$ cat config.mk
export PLATFORM = asap7
export DESIGN_NAME = light_separator_mc_flat
export DESIGN_NICKNAME = d
export VERILOG_FILES = /design/src/rtl/light_separator_mc_if.sv /design/src/rtl/light_separator_mc.sv /design/src/flat_wrapper.sv
export SDC_FILE = /design/constraint.sdc
export NUM_CORES = 1
export LEC_CHECK = 0
export BUFFER_PORTS_ARGS = -buffer_cell BUFx2_ASAP7_75t_R
export CAP_MARGIN = 20
export CELL_PAD_IN_SITES_DETAIL_PLACEMENT = 1
export CELL_PAD_IN_SITES_GLOBAL_PLACEMENT = 1
export CORE_UTILIZATION = 44
export CORNER = WC
export CTS_CLUSTER_DIAMETER = 20
export DETAILED_ROUTE_END_ITERATION = 10
export HOLD_SLACK_MARGIN = 10.0
export PLACE_DENSITY_LB_ADDON = 0.25
export SLEW_MARGIN = 20
export SYNTH_ARGS = -nofsm -noshare
export SYNTH_HDL_FRONTEND = slang
export SYNTH_SLANG_ARGS = --single-unit
$ cat constraint.sdc
# times in ps, capacitances in fF
create_clock -name clk -period 550 [get_ports clk]
set_input_delay 82.5 -clock clk [delete_from_list [all_inputs] [get_ports clk]]
set_output_delay 82.5 -clock clk [all_outputs]
set_load 2 [all_outputs]
$ cat src/rtl/light_separator_mc_if.sv
// Bus bundle for light_separator_mc: APB register port plus the pixel stream in/out.
// With LS_FRAME_IRQ_EN defined the bundle also carries the frame-done interrupt.
interface light_separator_mc_if #(
    parameter int unsigned DATA_WIDTH  = 8,
    parameter int unsigned NUM_CH      = 3,
    parameter int unsigned ADDR_WIDTH  = 8,
    parameter int unsigned PDATA_WIDTH = 32
);
    logic [ADDR_WIDTH-1:0]        PADDR;
    logic                         PSEL;
    logic                         PENABLE;
    logic                         PWRITE;
    logic [PDATA_WIDTH-1:0]       PWDATA;
    logic [PDATA_WIDTH-1:0]       PRDATA;

    logic [NUM_CH*DATA_WIDTH-1:0] ImInput;
    logic                         in_valid;
    logic                         in_sof;
    logic                         in_eof;
    logic                         in_ready;

    logic [NUM_CH*DATA_WIDTH-1:0] ImOutput;
    logic [NUM_CH-1:0]            out_mask;
    logic                         out_eof;
    logic                         out_valid;
    logic                         out_ready;

`ifdef LS_FRAME_IRQ_EN
    logic                         irq;

    modport master (
        output PADDR, PSEL, PENABLE, PWRITE, PWDATA,
        output ImInput, in_valid, in_sof, in_eof, out_ready,
        input  PRDATA, in_ready, ImOutput, out_mask, out_eof, out_valid, irq
    );

    modport slave (
        input  PADDR, PSEL, PENABLE, PWRITE, PWDATA,
        input  ImInput, in_valid, in_sof, in_eof, out_ready,
        output PRDATA, in_ready, ImOutput, out_mask, out_eof, out_valid, irq
    );
`else
    modport master (
        output PADDR, PSEL, PENABLE, PWRITE, PWDATA,
        output ImInput, in_valid, in_sof, in_eof, out_ready,
        input  PRDATA, in_ready, ImOutput, out_mask, out_eof, out_valid
    );

    modport slave (
        input  PADDR, PSEL, PENABLE, PWRITE, PWDATA,
        input  ImInput, in_valid, in_sof, in_eof, out_ready,
        output PRDATA, in_ready, ImOutput, out_mask, out_eof, out_valid
    );
`endif
endinterface

$ cat src/rtl/light_separator_mc.sv
// N-channel light/dark separator: per-channel thresholds, lit mask, per-frame lit counters, zero-wait APB slave.
// Optional frame-done interrupt (irq, CTRL[3] IRQ_EN) is built when LS_FRAME_IRQ_EN is defined.
module light_separator_mc #(
    parameter int unsigned DATA_WIDTH  = 8,
    parameter int unsigned NUM_CH      = 3,
    parameter int unsigned ADDR_WIDTH  = 8,
    parameter int unsigned PDATA_WIDTH = 32,
    parameter int unsigned CNT_WIDTH   = 20
) (
    input  logic                clk,
    input  logic                rst,
    light_separator_mc_if.slave bus
);
    localparam int unsigned PIX_WIDTH    = NUM_CH * DATA_WIDTH;
    localparam int unsigned ADDR_CTRL    = 32'h00;
    localparam int unsigned ADDR_STATUS  = 32'h04;
    localparam int unsigned ADDR_FRAMES  = 32'h08;
    localparam int unsigned THRESH_BASE  = 32'h10;
    localparam int unsigned COUNT_BASE   = 32'h40;
    localparam logic [DATA_WIDTH-1:0] THRESH_RST = DATA_WIDTH'(1) << (DATA_WIDTH - 1);
    localparam logic [CNT_WIDTH-1:0]  CNT_MAX    = '1;

    // Control / status registers
    logic                   r_enable;
    logic                   r_mode;
    logic                   r_frame_done;
    logic [PDATA_WIDTH-1:0] r_frame_cnt;
    logic [PDATA_WIDTH-1:0] r_prdata;

    // Pipeline stage 1 (compare results + pixel) and stage 2 (outputs)
    logic                   r_s1_valid;
    logic [PIX_WIDTH-1:0]   r_s1_pix;
    logic [NUM_CH-1:0]      r_s1_lit;
    logic                   r_s1_eof;
    logic                   r_s1_enable;
    logic                   r_s1_mode;
    logic                   r_out_valid;
    logic [PIX_WIDTH-1:0]   r_out_pix;
    logic [NUM_CH-1:0]      r_out_mask;
    logic                   r_out_eof;

    logic                   w_en;
    logic                   w_accept;
    logic                   w_wr;
    logic                   w_rd_setup;
    logic                   w_wr_ctrl;
    logic                   w_clr;
    logic                   w_w1c;
    logic                   w_count_ev;
    logic                   w_frame_end;
    logic [NUM_CH-1:0]      w_lit;
    logic [PIX_WIDTH-1:0]   w_s2_pix;
    logic [NUM_CH-1:0]      w_s2_mask;
    logic [PDATA_WIDTH-1:0] w_rd_ch [NUM_CH];
    logic [PDATA_WIDTH-1:0] w_rdata;
    logic                   w_unused_pwdata;

    assign w_en        = !r_out_valid || bus.out_ready;
    assign w_accept    = bus.in_valid && w_en;
    assign w_wr        = bus.PSEL && bus.PENABLE && bus.PWRITE;
    assign w_rd_setup  = bus.PSEL && !bus.PENABLE && !bus.PWRITE;
    assign w_wr_ctrl   = w_wr && (bus.PADDR == ADDR_WIDTH'(ADDR_CTRL));
    assign w_clr       = w_wr_ctrl && bus.PWDATA[2];
    assign w_w1c       = w_wr && (bus.PADDR == ADDR_WIDTH'(ADDR_STATUS)) && bus.PWDATA[0];
    assign w_count_ev  = w_accept && r_enable;
    assign w_frame_end = w_count_ev && bus.in_eof;
    assign w_unused_pwdata = ^bus.PWDATA;

    // Per-channel threshold, compare, live/frame counters and output select
    for (genvar c = 0; c < NUM_CH; c++) begin : g_ch
        logic [DATA_WIDTH-1:0] r_thresh;
        logic [CNT_WIDTH-1:0]  r_live;
        logic [CNT_WIDTH-1:0]  r_count;
        logic [DATA_WIDTH-1:0] w_pix;
        logic [DATA_WIDTH-1:0] w_s1_pix;
        logic [CNT_WIDTH-1:0]  w_base;
        logic [CNT_WIDTH-1:0]  w_nxt;
        logic                  w_wr_thresh;

        assign w_pix       = bus.ImInput[c*DATA_WIDTH +: DATA_WIDTH];
        assign w_lit[c]    = (w_pix >= r_thresh);
        assign w_base      = bus.in_sof ? '0 : r_live;
        assign w_nxt       = (w_base == CNT_MAX) ? CNT_MAX : w_base + CNT_WIDTH'(w_lit[c]);
        assign w_wr_thresh = w_wr && (bus.PADDR == ADDR_WIDTH'(THRESH_BASE + 4 * c));

        always_ff @(posedge clk) begin
            if (rst) begin
                r_thresh <= THRESH_RST;
            end else if (w_wr_thresh) begin
                r_thresh <= bus.PWDATA[DATA_WIDTH-1:0];
            end
        end

        // CLR beats a same-edge frame end; sof reloads, eof publishes and restarts
        always_ff @(posedge clk) begin
            if (rst || w_clr) begin
                r_live  <= '0;
                r_count <= '0;
            end else if (w_count_ev) begin
                if (bus.in_eof) begin
                    r_count <= w_nxt;
                    r_live  <= '0;
                end else begin
                    r_live  <= w_nxt;
                end
            end
        end

        assign w_s1_pix = r_s1_pix[c*DATA_WIDTH +: DATA_WIDTH];
        assign w_s2_mask[c] = r_s1_enable && r_s1_lit[c];
        assign w_s2_pix[c*DATA_WIDTH +: DATA_WIDTH] =
            (!r_s1_enable || (r_s1_lit[c] ^ r_s1_mode)) ? w_s1_pix : '0;

        assign w_rd_ch[c] =
            (bus.PADDR == ADDR_WIDTH'(THRESH_BASE + 4 * c)) ? PDATA_WIDTH'(r_thresh) :
            (bus.PADDR == ADDR_WIDTH'(COUNT_BASE + 4 * c))  ? PDATA_WIDTH'(r_count)  : '0;
    end

`ifdef LS_FRAME_IRQ_EN
    logic r_irq_en;
    logic r_irq;

    always_ff @(posedge clk) begin
        if (rst) begin
            r_irq_en <= 1'b0;
            r_irq    <= 1'b0;
        end else begin
            if (w_wr_ctrl) begin
                r_irq_en <= bus.PWDATA[3];
            end
            r_irq <= r_frame_done && r_irq_en;
        end
    end

    assign bus.irq = r_irq;
`endif

    // CTRL fields; CLR is a pulse and never stored
    always_ff @(posedge clk) begin
        if (rst) begin
            r_enable <= 1'b0;
            r_mode   <= 1'b0;
        end else if (w_wr_ctrl) begin
            r_enable <= bus.PWDATA[0];
            r_mode   <= bus.PWDATA[1];
        end
    end

    // FRAME_DONE: a set on the same edge as a W1C wins
    always_ff @(posedge clk) begin
        if (rst) begin
            r_frame_done <= 1'b0;
        end else if (w_frame_end) begin
            r_frame_done <= 1'b1;
        end else if (w_w1c) begin
            r_frame_done <= 1'b0;
        end
    end

    always_ff @(posedge clk) begin
        if (rst || w_clr) begin
            r_frame_cnt <= '0;
        end else if (w_frame_end) begin
            r_frame_cnt <= r_frame_cnt + PDATA_WIDTH'(1);
        end
    end

    // Two-stage pixel pipeline, advancing together whenever the output is free
    always_ff @(posedge clk) begin
        if (rst) begin
            r_s1_valid  <= 1'b0;
            r_s1_pix    <= '0;
            r_s1_lit    <= '0;
            r_s1_eof    <= 1'b0;
            r_s1_enable <= 1'b0;
            r_s1_mode   <= 1'b0;
            r_out_valid <= 1'b0;
            r_out_pix   <= '0;
            r_out_mask  <= '0;
            r_out_eof   <= 1'b0;
        end else if (w_en) begin
            r_s1_valid  <= bus.in_valid;
            r_s1_pix    <= bus.ImInput;
            r_s1_lit    <= w_lit;
            r_s1_eof    <= bus.in_eof;
            r_s1_enable <= r_enable;
            r_s1_mode   <= r_mode;
            r_out_valid <= r_s1_valid;
            r_out_pix   <= w_s2_pix;
            r_out_mask  <= w_s2_mask;
            r_out_eof   <= r_s1_eof;
        end
    end

    // APB read decode
    always_comb begin
        w_rdata = '0;
        if (bus.PADDR == ADDR_WIDTH'(ADDR_CTRL)) begin
`ifdef LS_FRAME_IRQ_EN
            w_rdata = PDATA_WIDTH'({r_irq_en, 1'b0, r_mode, r_enable});
`else
            w_rdata = PDATA_WIDTH'({r_mode, r_enable});
`endif
        end else if (bus.PADDR == ADDR_WIDTH'(ADDR_STATUS)) begin
            w_rdata = PDATA_WIDTH'(r_frame_done);
        end else if (bus.PADDR == ADDR_WIDTH'(ADDR_FRAMES)) begin
            w_rdata = r_frame_cnt;
        end else begin
            for (int unsigned c = 0; c < NUM_CH; c++) begin
                w_rdata = w_rdata | w_rd_ch[c];
            end
        end
    end

    // Read data captured in the setup phase, held through the access phase
    always_ff @(posedge clk) begin
        if (rst) begin
            r_prdata <= '0;
        end else if (w_rd_setup) begin
            r_prdata <= w_rdata;
        end
    end

    assign bus.PRDATA    = r_prdata;
    assign bus.in_ready  = w_en;
    assign bus.ImOutput  = r_out_pix;
    assign bus.out_mask  = r_out_mask;
    assign bus.out_eof   = r_out_eof;
    assign bus.out_valid = r_out_valid;
endmodule

$ cat src/flat_wrapper.sv
// flat-port wrapper written by rule: the top's interface ports become plain ports
module light_separator_mc_flat 
#(
    parameter int unsigned DATA_WIDTH  = 8,
    parameter int unsigned NUM_CH      = 3,
    parameter int unsigned ADDR_WIDTH  = 8,
    parameter int unsigned PDATA_WIDTH = 32,
    parameter int unsigned CNT_WIDTH   = 20
)
  (clk, rst, bus_PADDR, bus_PSEL, bus_PENABLE, bus_PWRITE, bus_PWDATA, bus_ImInput, bus_in_valid, bus_in_sof, bus_in_eof, bus_out_ready, bus_PRDATA, bus_in_ready, bus_ImOutput, bus_out_mask, bus_out_eof, bus_out_valid);
  light_separator_mc_if #(.DATA_WIDTH(DATA_WIDTH), .NUM_CH(NUM_CH), .ADDR_WIDTH(ADDR_WIDTH), .PDATA_WIDTH(PDATA_WIDTH)) bus_i ();
  input  logic clk;
  input  logic rst;
  input wire logic [$bits(bus_i.PADDR)-1:0] bus_PADDR;
  input wire logic [$bits(bus_i.PSEL)-1:0] bus_PSEL;
  input wire logic [$bits(bus_i.PENABLE)-1:0] bus_PENABLE;
  input wire logic [$bits(bus_i.PWRITE)-1:0] bus_PWRITE;
  input wire logic [$bits(bus_i.PWDATA)-1:0] bus_PWDATA;
  input wire logic [$bits(bus_i.ImInput)-1:0] bus_ImInput;
  input wire logic [$bits(bus_i.in_valid)-1:0] bus_in_valid;
  input wire logic [$bits(bus_i.in_sof)-1:0] bus_in_sof;
  input wire logic [$bits(bus_i.in_eof)-1:0] bus_in_eof;
  input wire logic [$bits(bus_i.out_ready)-1:0] bus_out_ready;
  output wire logic [$bits(bus_i.PRDATA)-1:0] bus_PRDATA;
  output wire logic [$bits(bus_i.in_ready)-1:0] bus_in_ready;
  output wire logic [$bits(bus_i.ImOutput)-1:0] bus_ImOutput;
  output wire logic [$bits(bus_i.out_mask)-1:0] bus_out_mask;
  output wire logic [$bits(bus_i.out_eof)-1:0] bus_out_eof;
  output wire logic [$bits(bus_i.out_valid)-1:0] bus_out_valid;
  assign bus_i.PADDR = bus_PADDR;
  assign bus_i.PSEL = bus_PSEL;
  assign bus_i.PENABLE = bus_PENABLE;
  assign bus_i.PWRITE = bus_PWRITE;
  assign bus_i.PWDATA = bus_PWDATA;
  assign bus_i.ImInput = bus_ImInput;
  assign bus_i.in_valid = bus_in_valid;
  assign bus_i.in_sof = bus_in_sof;
  assign bus_i.in_eof = bus_in_eof;
  assign bus_i.out_ready = bus_out_ready;
  assign bus_PRDATA = bus_i.PRDATA;
  assign bus_in_ready = bus_i.in_ready;
  assign bus_ImOutput = bus_i.ImOutput;
  assign bus_out_mask = bus_i.out_mask;
  assign bus_out_eof = bus_i.out_eof;
  assign bus_out_valid = bus_i.out_valid;
  light_separator_mc #(.DATA_WIDTH(DATA_WIDTH), .NUM_CH(NUM_CH), .ADDR_WIDTH(ADDR_WIDTH), .PDATA_WIDTH(PDATA_WIDTH), .CNT_WIDTH(CNT_WIDTH)) u_core (.clk(clk), .rst(rst), .bus(bus_i));
endmodule
==> metrics.txt, run 1 <==
fin. max-slew vios=0; Synth cell types=39; Critical Path Max Stage Delay=89 ps; Tightest Pin Transition=250.3 ps; fraction of layout cells with a size suffix above 1=41.45%; Syn Nets=1789; clock root cell=BUFx8; Area growth, synth to finish=9.956%; chip height=24.40 um; R2R setup slack=2 ps; RSZ-0062 raised after global routing=yes; Worst-path clk slew=23 ps; status=complete, no violations; Worst Setup Start Kind=flop; antenna viol nets, final=0; die width=24.40 um; largest net degree at the start of global routing=65; Syn Area/Cell=0.1287 um^2; hold slack=17.18 ps; CTS H-Tree Depth=1; register area share after synthesis=35.79%; I/O pins=135; Hold Fails Final Rpt=0; initial drt markers=402; DRC Markers=0; Post-synth ARST share=0%; VDD IR max=1.876 mV; CP Max Fanout=4; most frequent cell on the critical path=OR5x1; # setup viols final=0; Initial Util=44.62%; Critical Path AT=646 ps; DR vias/cell=8.209; crit path max-delay cell type=OR5x1; fin crit share=99.55%; worst-skew pair later-pin latency=126 ps; synthesized flop and latch total=271; CTS tree=built; Layout Nets=1907; design area=242.8 um^2; WP buf/inv=0; first-pass GRT wire length=8454 um; Tot GR Track Use=11.27%; Area contributors post-synth=DFFHQNx1 36%, BUFx2 7.8%, OA211x2 6.8%; Placeable Area=495.0 um^2; final WL=5753 um; max cap viols=0; kind of critical path=flop to flop; row cnt=82; Synth area leader=DFFHQNx1; Hold Crit Class=input port to flop; Syn. warnings=1; Worst Path Required=649 ps; Pleak=3306 nW; CTS Buf Count=18; Mapped Cells=1716; Top FF cell, synth=DFFHQNx1; minimum clock period after layout=547.5 ps; P per Cell Area=3872 nW/um^2; Layout Skew=12.63 ps; final HPWL from detailed placement=4358 um; most numerous cell in the Yosys netlist=DFFHQNx1; top-area cell type share of the netlist area=35.79%; Mapped Area=220.8 um^2; commonest cells in the netlist=271 x DFFHQNx1, 237 x BUFx2, 139 x INVx1; Worst slew margin=21.77%; Port-buffer cells=110; CP cell instances=NOR2x1 > OR4x1 > OR5x1 > OR5x1 > OR5x1 > XOR2x2 > AND2x4; Antenna Diode Count=0; clock tree sinks=271; highest clock rate=1.826 GHz; fin util=49.06%; DP Area=233.3 um^2; clk buf depth=3; Critical Path End Type=flop; vias in the first global route=14790; grt ovf=0; routed length per instance=2.866 um; drt first pass iters=4; die area=595.5 um^2; Vias=16480; GP Congestion=0.6181; CP delay by family, top=simple AND/OR/NAND/NOR gates
## per-layer routing
layer	GRT usage, %	vias to the layer above	wire [um]
M1	-	6250	-
M2	27.60	9270	2374
M3	23.15	848	2798
M4	2.121	104	460
M5	1.707	2	113
M6	0	2	1
M7	0	-	4
## layout make-up
type	instances	area, um^2
repair buffers	337	26.46
clock inverters	4	0.8748
flip-flops and latches	271	79.02
fillers	3213	252.1
clock buffers	25	7.028
multi-input cells	1066	118.5
inverters	140	6.182
well taps	164	4.782
## repair_timing
| item | in CTS | in global routing |
|---|---|---|
| setup buffers | 2 | 4 |
| resized for setup | 4 | 4 |
| setup endpoints to repair | 11 | 27 |
| hold buffers | 8 | 4 |
| endpoints found under the hold margin | 8 | 6 |
| cloned | 0 | 1 |
| pin swaps | 2 | 5 |
## power by group
group / switching, mW / internal (mW)
Clock: 0.172 / 0.216
Combinational: 0.0416 / 0.0321
Sequential: 0.00634 / 0.469
Total: 0.220 / 0.717
## stage by stage
step                total power, mW  worst slack, ps  cells  TNS (ps)
finish                       0.9401            2.495   2007         0
global route                 0.9614           -16.13   2007    -91.45
CTS                          0.9435           -6.187   1998    -17.78
detailed placement           0.5658           -39.81   1959     -1571
global placement             0.5650           -37.64   1959     -1326
floorplan                    0.5433           -46.75   1716    -164.1
## logic make-up after synthesis
group | share of synthesized area, %
AO/OA/AOI/OAI | 27.10
buffers and inverters | 10.72
adder cells (fa/ha/maj) | 0.2971
AND/OR/NAND/NOR | 22.61
flip-flops | 35.79
XOR/XNOR | 3.486
## registers in the layout (all words and copies together) (netlist names), 3 cells and up
| signal | flops |
|---|---|
| u_core.bus.ImOutput | 24 |
| u_core.bus.out_mask | 3 |
| u_core.r_frame_cnt | 32 |
| u_core.g_ch.r_thresh | 24 |
| u_core.g_ch.r_count | 60 |
| u_core.r_s1_pix | 24 |
| u_core.r_s1_lit | 3 |
| u_core.bus.PRDATA | 32 |
| u_core.g_ch.r_live | 60 |
## worst paths after layout
| kind | startpoint | to | cells after the start |
|---|---|---|---|
| setup / recovery | u_core.bus.out_valid | u_core.r_frame_cnt[21] | 7 |
| hold / removal | bus_in_valid | u_core.r_s1_valid | 2 |
| setup reg to reg | u_core.bus.out_valid | u_core.r_frame_cnt[21] | 7 |
| hold reg to reg | u_core.r_s1_valid | u_core.bus.out_valid | 1 |
## cell usage in the layout (no fill, tap or decap), types with 18 or more instances in the layout
master,Yosys,routed
AOI21x1,29,29
OA21x2,57,58
OAI21x1,51,51
XNOR2x2,26,26
OA222x2,19,19
NOR2x1,73,73
AND3x1,35,35
OR4x1,57,57
AND2x2,62,62
XOR2x2,22,22
BUFx2,237,290
NAND2x1,111,110
BUFx6f,0,18
AO21x1,60,59
DFFHQNx1,271,271
INVx1,139,137
OR2x2,42,42
BUFx3,3,23
OR5x1,40,40
OR3x1,84,83
OAI22x1,39,39
AO32x1,23,23
OA211x2,129,129
AOI211x1,23,23
(Power assumes the default switching activity.)
==> inputs of run 2 (changes only) <==
CORE_UTILIZATION = 52   (was 44)
MAX_ROUTING_LAYER = M5   (was default)
clock period = 690 ps   (was 550 ps; I/O delays follow)
==> run 2 against run 1 <==
Utilization rose by 6.0 points. Design area fell by 4.3%. Sequential cell count did not move. Power fell by 20%. Register-to-register slack improved by 80 ps. Non-clock buffer count fell by 136. Clock skew fell by 2.8 ps. Critical path type is now flop to output pin.
==> metrics.txt, run 2 (synthesis gave the netlist of run 1 again) <==
DRC Markers=0 (unchanged); top flop regs=u_core.g_ch.r_count: 60 flops, u_core.g_ch.r_live: 60 flops; Vias=16050 (-2.6%); most common cell after layout, fill and taps aside=DFFHQNx1; DR vias/cell=8.473 (+3.2%); CP Max Fanout=36 (+32); FF-to-FF path depth=9 (+2); minimum clock period after layout=631.3 ps; Area growth, synth to finish=5.282%; Pleak=3037 nW (-8.1%); Tightest Pin Transition=255.5 ps (+5.202 ps); antenna viol nets, final=0 (unchanged); Hold Fails Final Rpt=0 (unchanged); design area=232.5 um^2 (-4.3%); fin crit share=91.50%; Hold Startpoint=bus_PWDATA[2]; P per Cell Area=3223 nW/um^2 (-17%); RSZ-0062 raised after global routing=no; I/O pins=135 (unchanged); clock tree sinks=271 (unchanged); Hold Crit Class=input port to flop; kind of critical path=flop to output pin; Critical R2R Launch=u_core.bus.out_valid; drt first pass iters=4 (unchanged); grt ovf=0 (unchanged); M3 WL=2717 um (-2.9%); highest clock rate=1.584 GHz; Resized cells post-CTS=0 (-4); fraction of layout cells with a size suffix above 1=37.83% (-3.6 points); fillers=2860 (-11%); Critical Path End Type=output pin; Worst Path Required=587 ps (-62 ps); Layout Nets=1789 (-6.2%); pre-CTS setup slack=44.22 ps (+84.03 ps); CTS Buf Count=37 (+19); Initial Util=52.31% (+7.7 points); crit path from=u_core.bus.out_valid; vias in the first global route=14650 (-0.93%); Antenna Diode Count=0 (unchanged); Port-buffer cells=110 (unchanged); postcts setup bufs=0 (-2); initial drt markers=400 (-0.50%); final WL=5512 um (-4.2%); first-pass GRT wire length=8281 um (-2.0%); largest net degree at the start of global routing=81 (+25%); Placed Instances=1797 (-8.3%); hold path depth=2 (unchanged); VDD IR max=1.814 mV (-3.3%); Placeable Area=422.2 um^2 (-15%); Fin Setup TNS=0 ps (unchanged); final HPWL from detailed placement=4041 um (-7.3%); # setup viols final=0 (unchanged); Finished Layout Cells=1894 (-5.6%); routed length per instance=2.910 um (+1.5%); CTS H-Tree Depth=2 (+1); die width=22.61 um (-7.4%); Critical Path AT=528 ps (-118 ps); clk buf depth=3 (unchanged); DP Area=221.0 um^2 (-5.3%); Tot GR Track Use=16.61% (+5.3 points); Worst Setup Start Kind=flop; Power Total=749.3 uW (-20%); CTS tree=built; Layout Skew=9.794 ps (-2.835 ps); die area=511.1 um^2 (-14%); CTS Hold Bufs=14 (+6); WL M2=2153 um (-9.3%); Worst slew margin=20.15% (-1.6 points); final setup margin=58.66 ps (+56.16 ps); hold slack=24.56 ps (+7.388 ps); commonest non-fill, non-tap cells in the layout=271 x DFFHQNx1, 194 x BUFx2, 137 x INVx1, 129 x OA211x2, 111 x NAND2x1; Worst-path clk slew=22 ps (about the same); status=complete, no violations; wire length on M4=494 um (+7.4%); row cnt=76 (-7.3%); worst-skew pair later-pin latency=144 ps (+18 ps); chip height=22.61 um (-7.4%); max cap viols=0 (unchanged); GP Congestion=0.6464 (+4.6%); clock root cell=BUFx4; top sig layer=M5; fin. max-slew vios=0 (unchanged); fin util=55.07% (+6.0 points)
run 2: metal layers:
metal  vias up  global-route usage [%]
M1        6030                       -
M2        8999                   30.14
M3         886                   26.33
M4         133                   2.551
M5           0                   2.910
M6           0                       -
M7           -                       -
run 2: final cells by class:
type	instances	area (um^2)	area share, %
Clock inverter	3	0.2479	0.1066
Timing Repair Buffer	201	15.97	6.867
Tap cell	152	4.432	1.906
Sequential cell	271	79.02	33.99
Inverter	140	6.182	2.659
Clock buffer	62	8.500	3.656
Multi-Input combinational cell	1065	118.1	50.82
run 2: worst paths after layout:
| check | endpoint | slack [ps] |
|---|---|---|
| worst max register to register | u_core.g_ch[1].r_live[6] | 83 |
| worst min-delay path | u_core.g_ch[0].r_thresh[2] | 25 |
| worst min register to register | u_core.bus.out_valid | 82 |
| worst max-delay path | bus_in_ready | 59 |
run 2: report_power, final:
| part | total, mW | leakage, nW | switching [mW] | internal [mW] |
|---|---|---|---|---|
| clock network | 0.310 | 155 | 0.135 | 0.175 |
| registers | 0.380 | 699 | 0.00509 | 0.374 |
| logic | 0.0592 | 2180 | 0.0327 | 0.0243 |
| total | 0.749 | 3040 | 0.173 | 0.573 |
run 2: worst max-delay path, cell delays in order (launching register included):
cell and delay, ps:
DFFHQNx1 85, NOR2x1 36, BUFx5 75, INVx3 21, BUFx5 78, BUFx2 64
==> inputs of run 3 (changes only) <==
CORE_UTILIZATION = 53   (was 52)
CTS_BUF_LIST = BUFx4_ASAP7_75t_R BUFx8_ASAP7_75t_R   (was default)
==> run 3 against run 2 <==
Sequential power barely moved. Die area decreased by 1.7%. Non-clock buffer count is 12 lower. Clock-buffer cell count shrank 7. Combinational power down 3.5%. Sequential share of layout area rose by 0.22 points. Clock power increased by 3%. Critical path type unchanged. Largest cell class unchanged. Largest power group unchanged. Highest routed layer unchanged.
==> metrics.txt, run 3 (synthesis gave the netlist of run 1 again) <==
final WL=5488 um (-0.44%); Hold Crit Class=input port to flop; Tightest Pin Transition=219.1 ps (-36.45 ps); Critical Path Max Stage Delay=90 ps (+5 ps); commonest non-fill, non-tap cells in the layout=271 x DFFHQNx1, 175 x BUFx2, 137 x INVx1, 129 x OA211x2, 111 x NAND2x1; Logic pwr share=7.6% (-0.3 points); CTS H-Tree Depth=2 (unchanged); VDD IR max=1.569 mV (-14%); RSZ-0062 raised after global routing=no; top flop regs=u_core.g_ch.r_count: 60 flops, u_core.g_ch.r_live: 60 flops; max cap viols=0 (unchanged); # setup viols final=0 (unchanged); minimum clock period after layout=661.8 ps (+30.50 ps); Placeable Area=412.3 um^2 (-2.4%); Antenna Diode Count=0 (unchanged); Net Switching=169.3 uW (-2.1%); crit path max-delay cell type=BUFx8; worst-skew pair later-pin latency=143 ps (about the same); Hold Fails Final Rpt=0 (unchanged); die width=22.41 um (-0.86%); Finished Layout Cells=1874 (-1.1%); final HPWL from detailed placement=4030 um (-0.27%); fin crit share=95.92% (+4.4 points); Layout Skew=10.60 ps (+0.8058 ps); Tot GR Track Use=16.58% (-0.027 points); P per Cell Area=3267 nW/um^2 (+1.4%); Sw Ratio=22.44% (-0.64 points); DRC Markers=0 (unchanged); Reg power frac=50.3% (-0.4 points); chip height=22.41 um (-0.86%); DR vias/cell=8.566 (+1.1%); Layout Nets=1776 (-0.73%); most common cell after layout, fill and taps aside=DFFHQNx1; largest net degree at the start of global routing=66 (-19%); Power Total=754.5 uW (+0.69%); clk buf depth=3 (unchanged); I/O pins=135 (unchanged); CP Max Fanout=65 (+81%); hold slack=21.55 ps (-3.011 ps); Port-buffer cells=110 (unchanged); CTS tree=built; kind of critical path=flop to output pin; fraction of layout cells with a size suffix above 1=37.18% (-0.65 points); die area=502.3 um^2 (-1.7%); fin. max-slew vios=0 (unchanged); Area growth, synth to finish=4.595%; Fin Setup TNS=0 ps (unchanged); initial drt markers=422 (+5.5%); CP cell instances=NOR2x1 > BUFx8 > INVx3 > BUFx5 > BUFx2; internal cell power=582.2 uW (+1.5%); Clk pwr share=42.1% (+0.7 points); clock tree sinks=271 (unchanged); final setup margin=28.15 ps (-30.50 ps); routed length per instance=2.928 um (+0.63%); Vias=16050 (+0.025%); drt first pass iters=6 (+2); Placed Instances=1790 (-0.39%); Initial Util=53.57% (+1.3 points); status=complete, no violations; Pleak=3013 nW (-0.81%); row cnt=75 (-1.3%); vias in the first global route=14310 (-2.3%); antenna viol nets, final=0 (unchanged); highest clock rate=1.511 GHz (-4.6%); CTS Buf Count=36 (-2.7%); Worst-path clk slew=23 ps (about the same); Worst Path Required=587 ps (about the same); grt ovf=0 (unchanged); Worst slew margin=31.54% (+11 points); GP Congestion=0.6659 (+3.0%); Critical Path AT=558 ps (+31 ps); Worst Setup Start Kind=flop; Critical Path End Type=output pin; first-pass GRT wire length=8170 um (-1.3%); pre-CTS setup slack=38.47 ps (-5.744 ps); clock root cell=BUFx4
-- run 3: stage by stage --
| step | area, um^2 | util [%] |
|---|---|---|
| 6_report | 231.0 | 56.03 |
| 5_1_grt | 231.0 | 56.03 |
| 4_1_cts | 229.2 | 55.59 |
| 3_5_place_dp | 220.2 | 53.40 |
| 3_3_place_gp | 220.2 | 53.40 |
| 2_1_floorplan | 220.8 | - |
-- run 3: timing repair --
action | 4_1_cts | 5_1_grt
setup endpoints to repair | 1 | 1
resized for setup | 1 | 3
hold buffers | 2 | 21
endpoints found under the hold margin | 2 | 28
setup buffers | 0 | 0
-- run 3: routing by layer --
layer / up-vias / wire length [um] / global-route usage (%)
M1: 5999 / - / -
M2: 9045 / 2159 / 30.86
M3: 902 / 2711 / 26.23
M4: 106 / 514 / 2.665
M5: 0 / 102 / 2.002
M6: 0 / 0 / -
M7: - / 0 / -
-- run 3: area by class of cell --
type	instances	area, um^2
clock buffer	55	8.602
clock inverter	4	0.2479
fill	2777	181.3
inverter	140	6.182
multi-input combinational	1065	118.1
sequential	271	79.02
tap	150	4.374
timing repair buffer	189	14.41
-- run 3: worst paths after layout --
| check | cells after the start | slack, ps | startpoint | endpoint |
|---|---|---|---|---|
| worst max-delay path | 5 | 28 | u_core.bus.out_valid | bus_in_ready |
| worst min-delay path | 2 | 22 | bus_PWDATA[3] | u_core.g_ch[0].r_thresh[3] |
| worst min register to register | 1 | 84 | u_core.r_s1_valid | u_core.bus.out_valid |
| worst max register to register | 9 | 70 | u_core.bus.out_valid | u_core.g_ch[1].r_live[6] |
-- run 3: critical path, delay by kind of cell, from the launching register on --
kind                   cells  cell delay, ps
buffers and inverters      4             248
flip-flops                 1              88
AND/OR/NAND/NOR            1              43
-- run 3: power groups by stage --
stage               Sequential, mW  Combinational (mW)  Clock, mW
finish                       0.380              0.0571      0.318
global route                 0.380              0.0599      0.332
CTS                          0.380              0.0554      0.319
detailed placement           0.392              0.0550          0
global placement             0.392              0.0545          0
floorplan                    0.391              0.0427          0
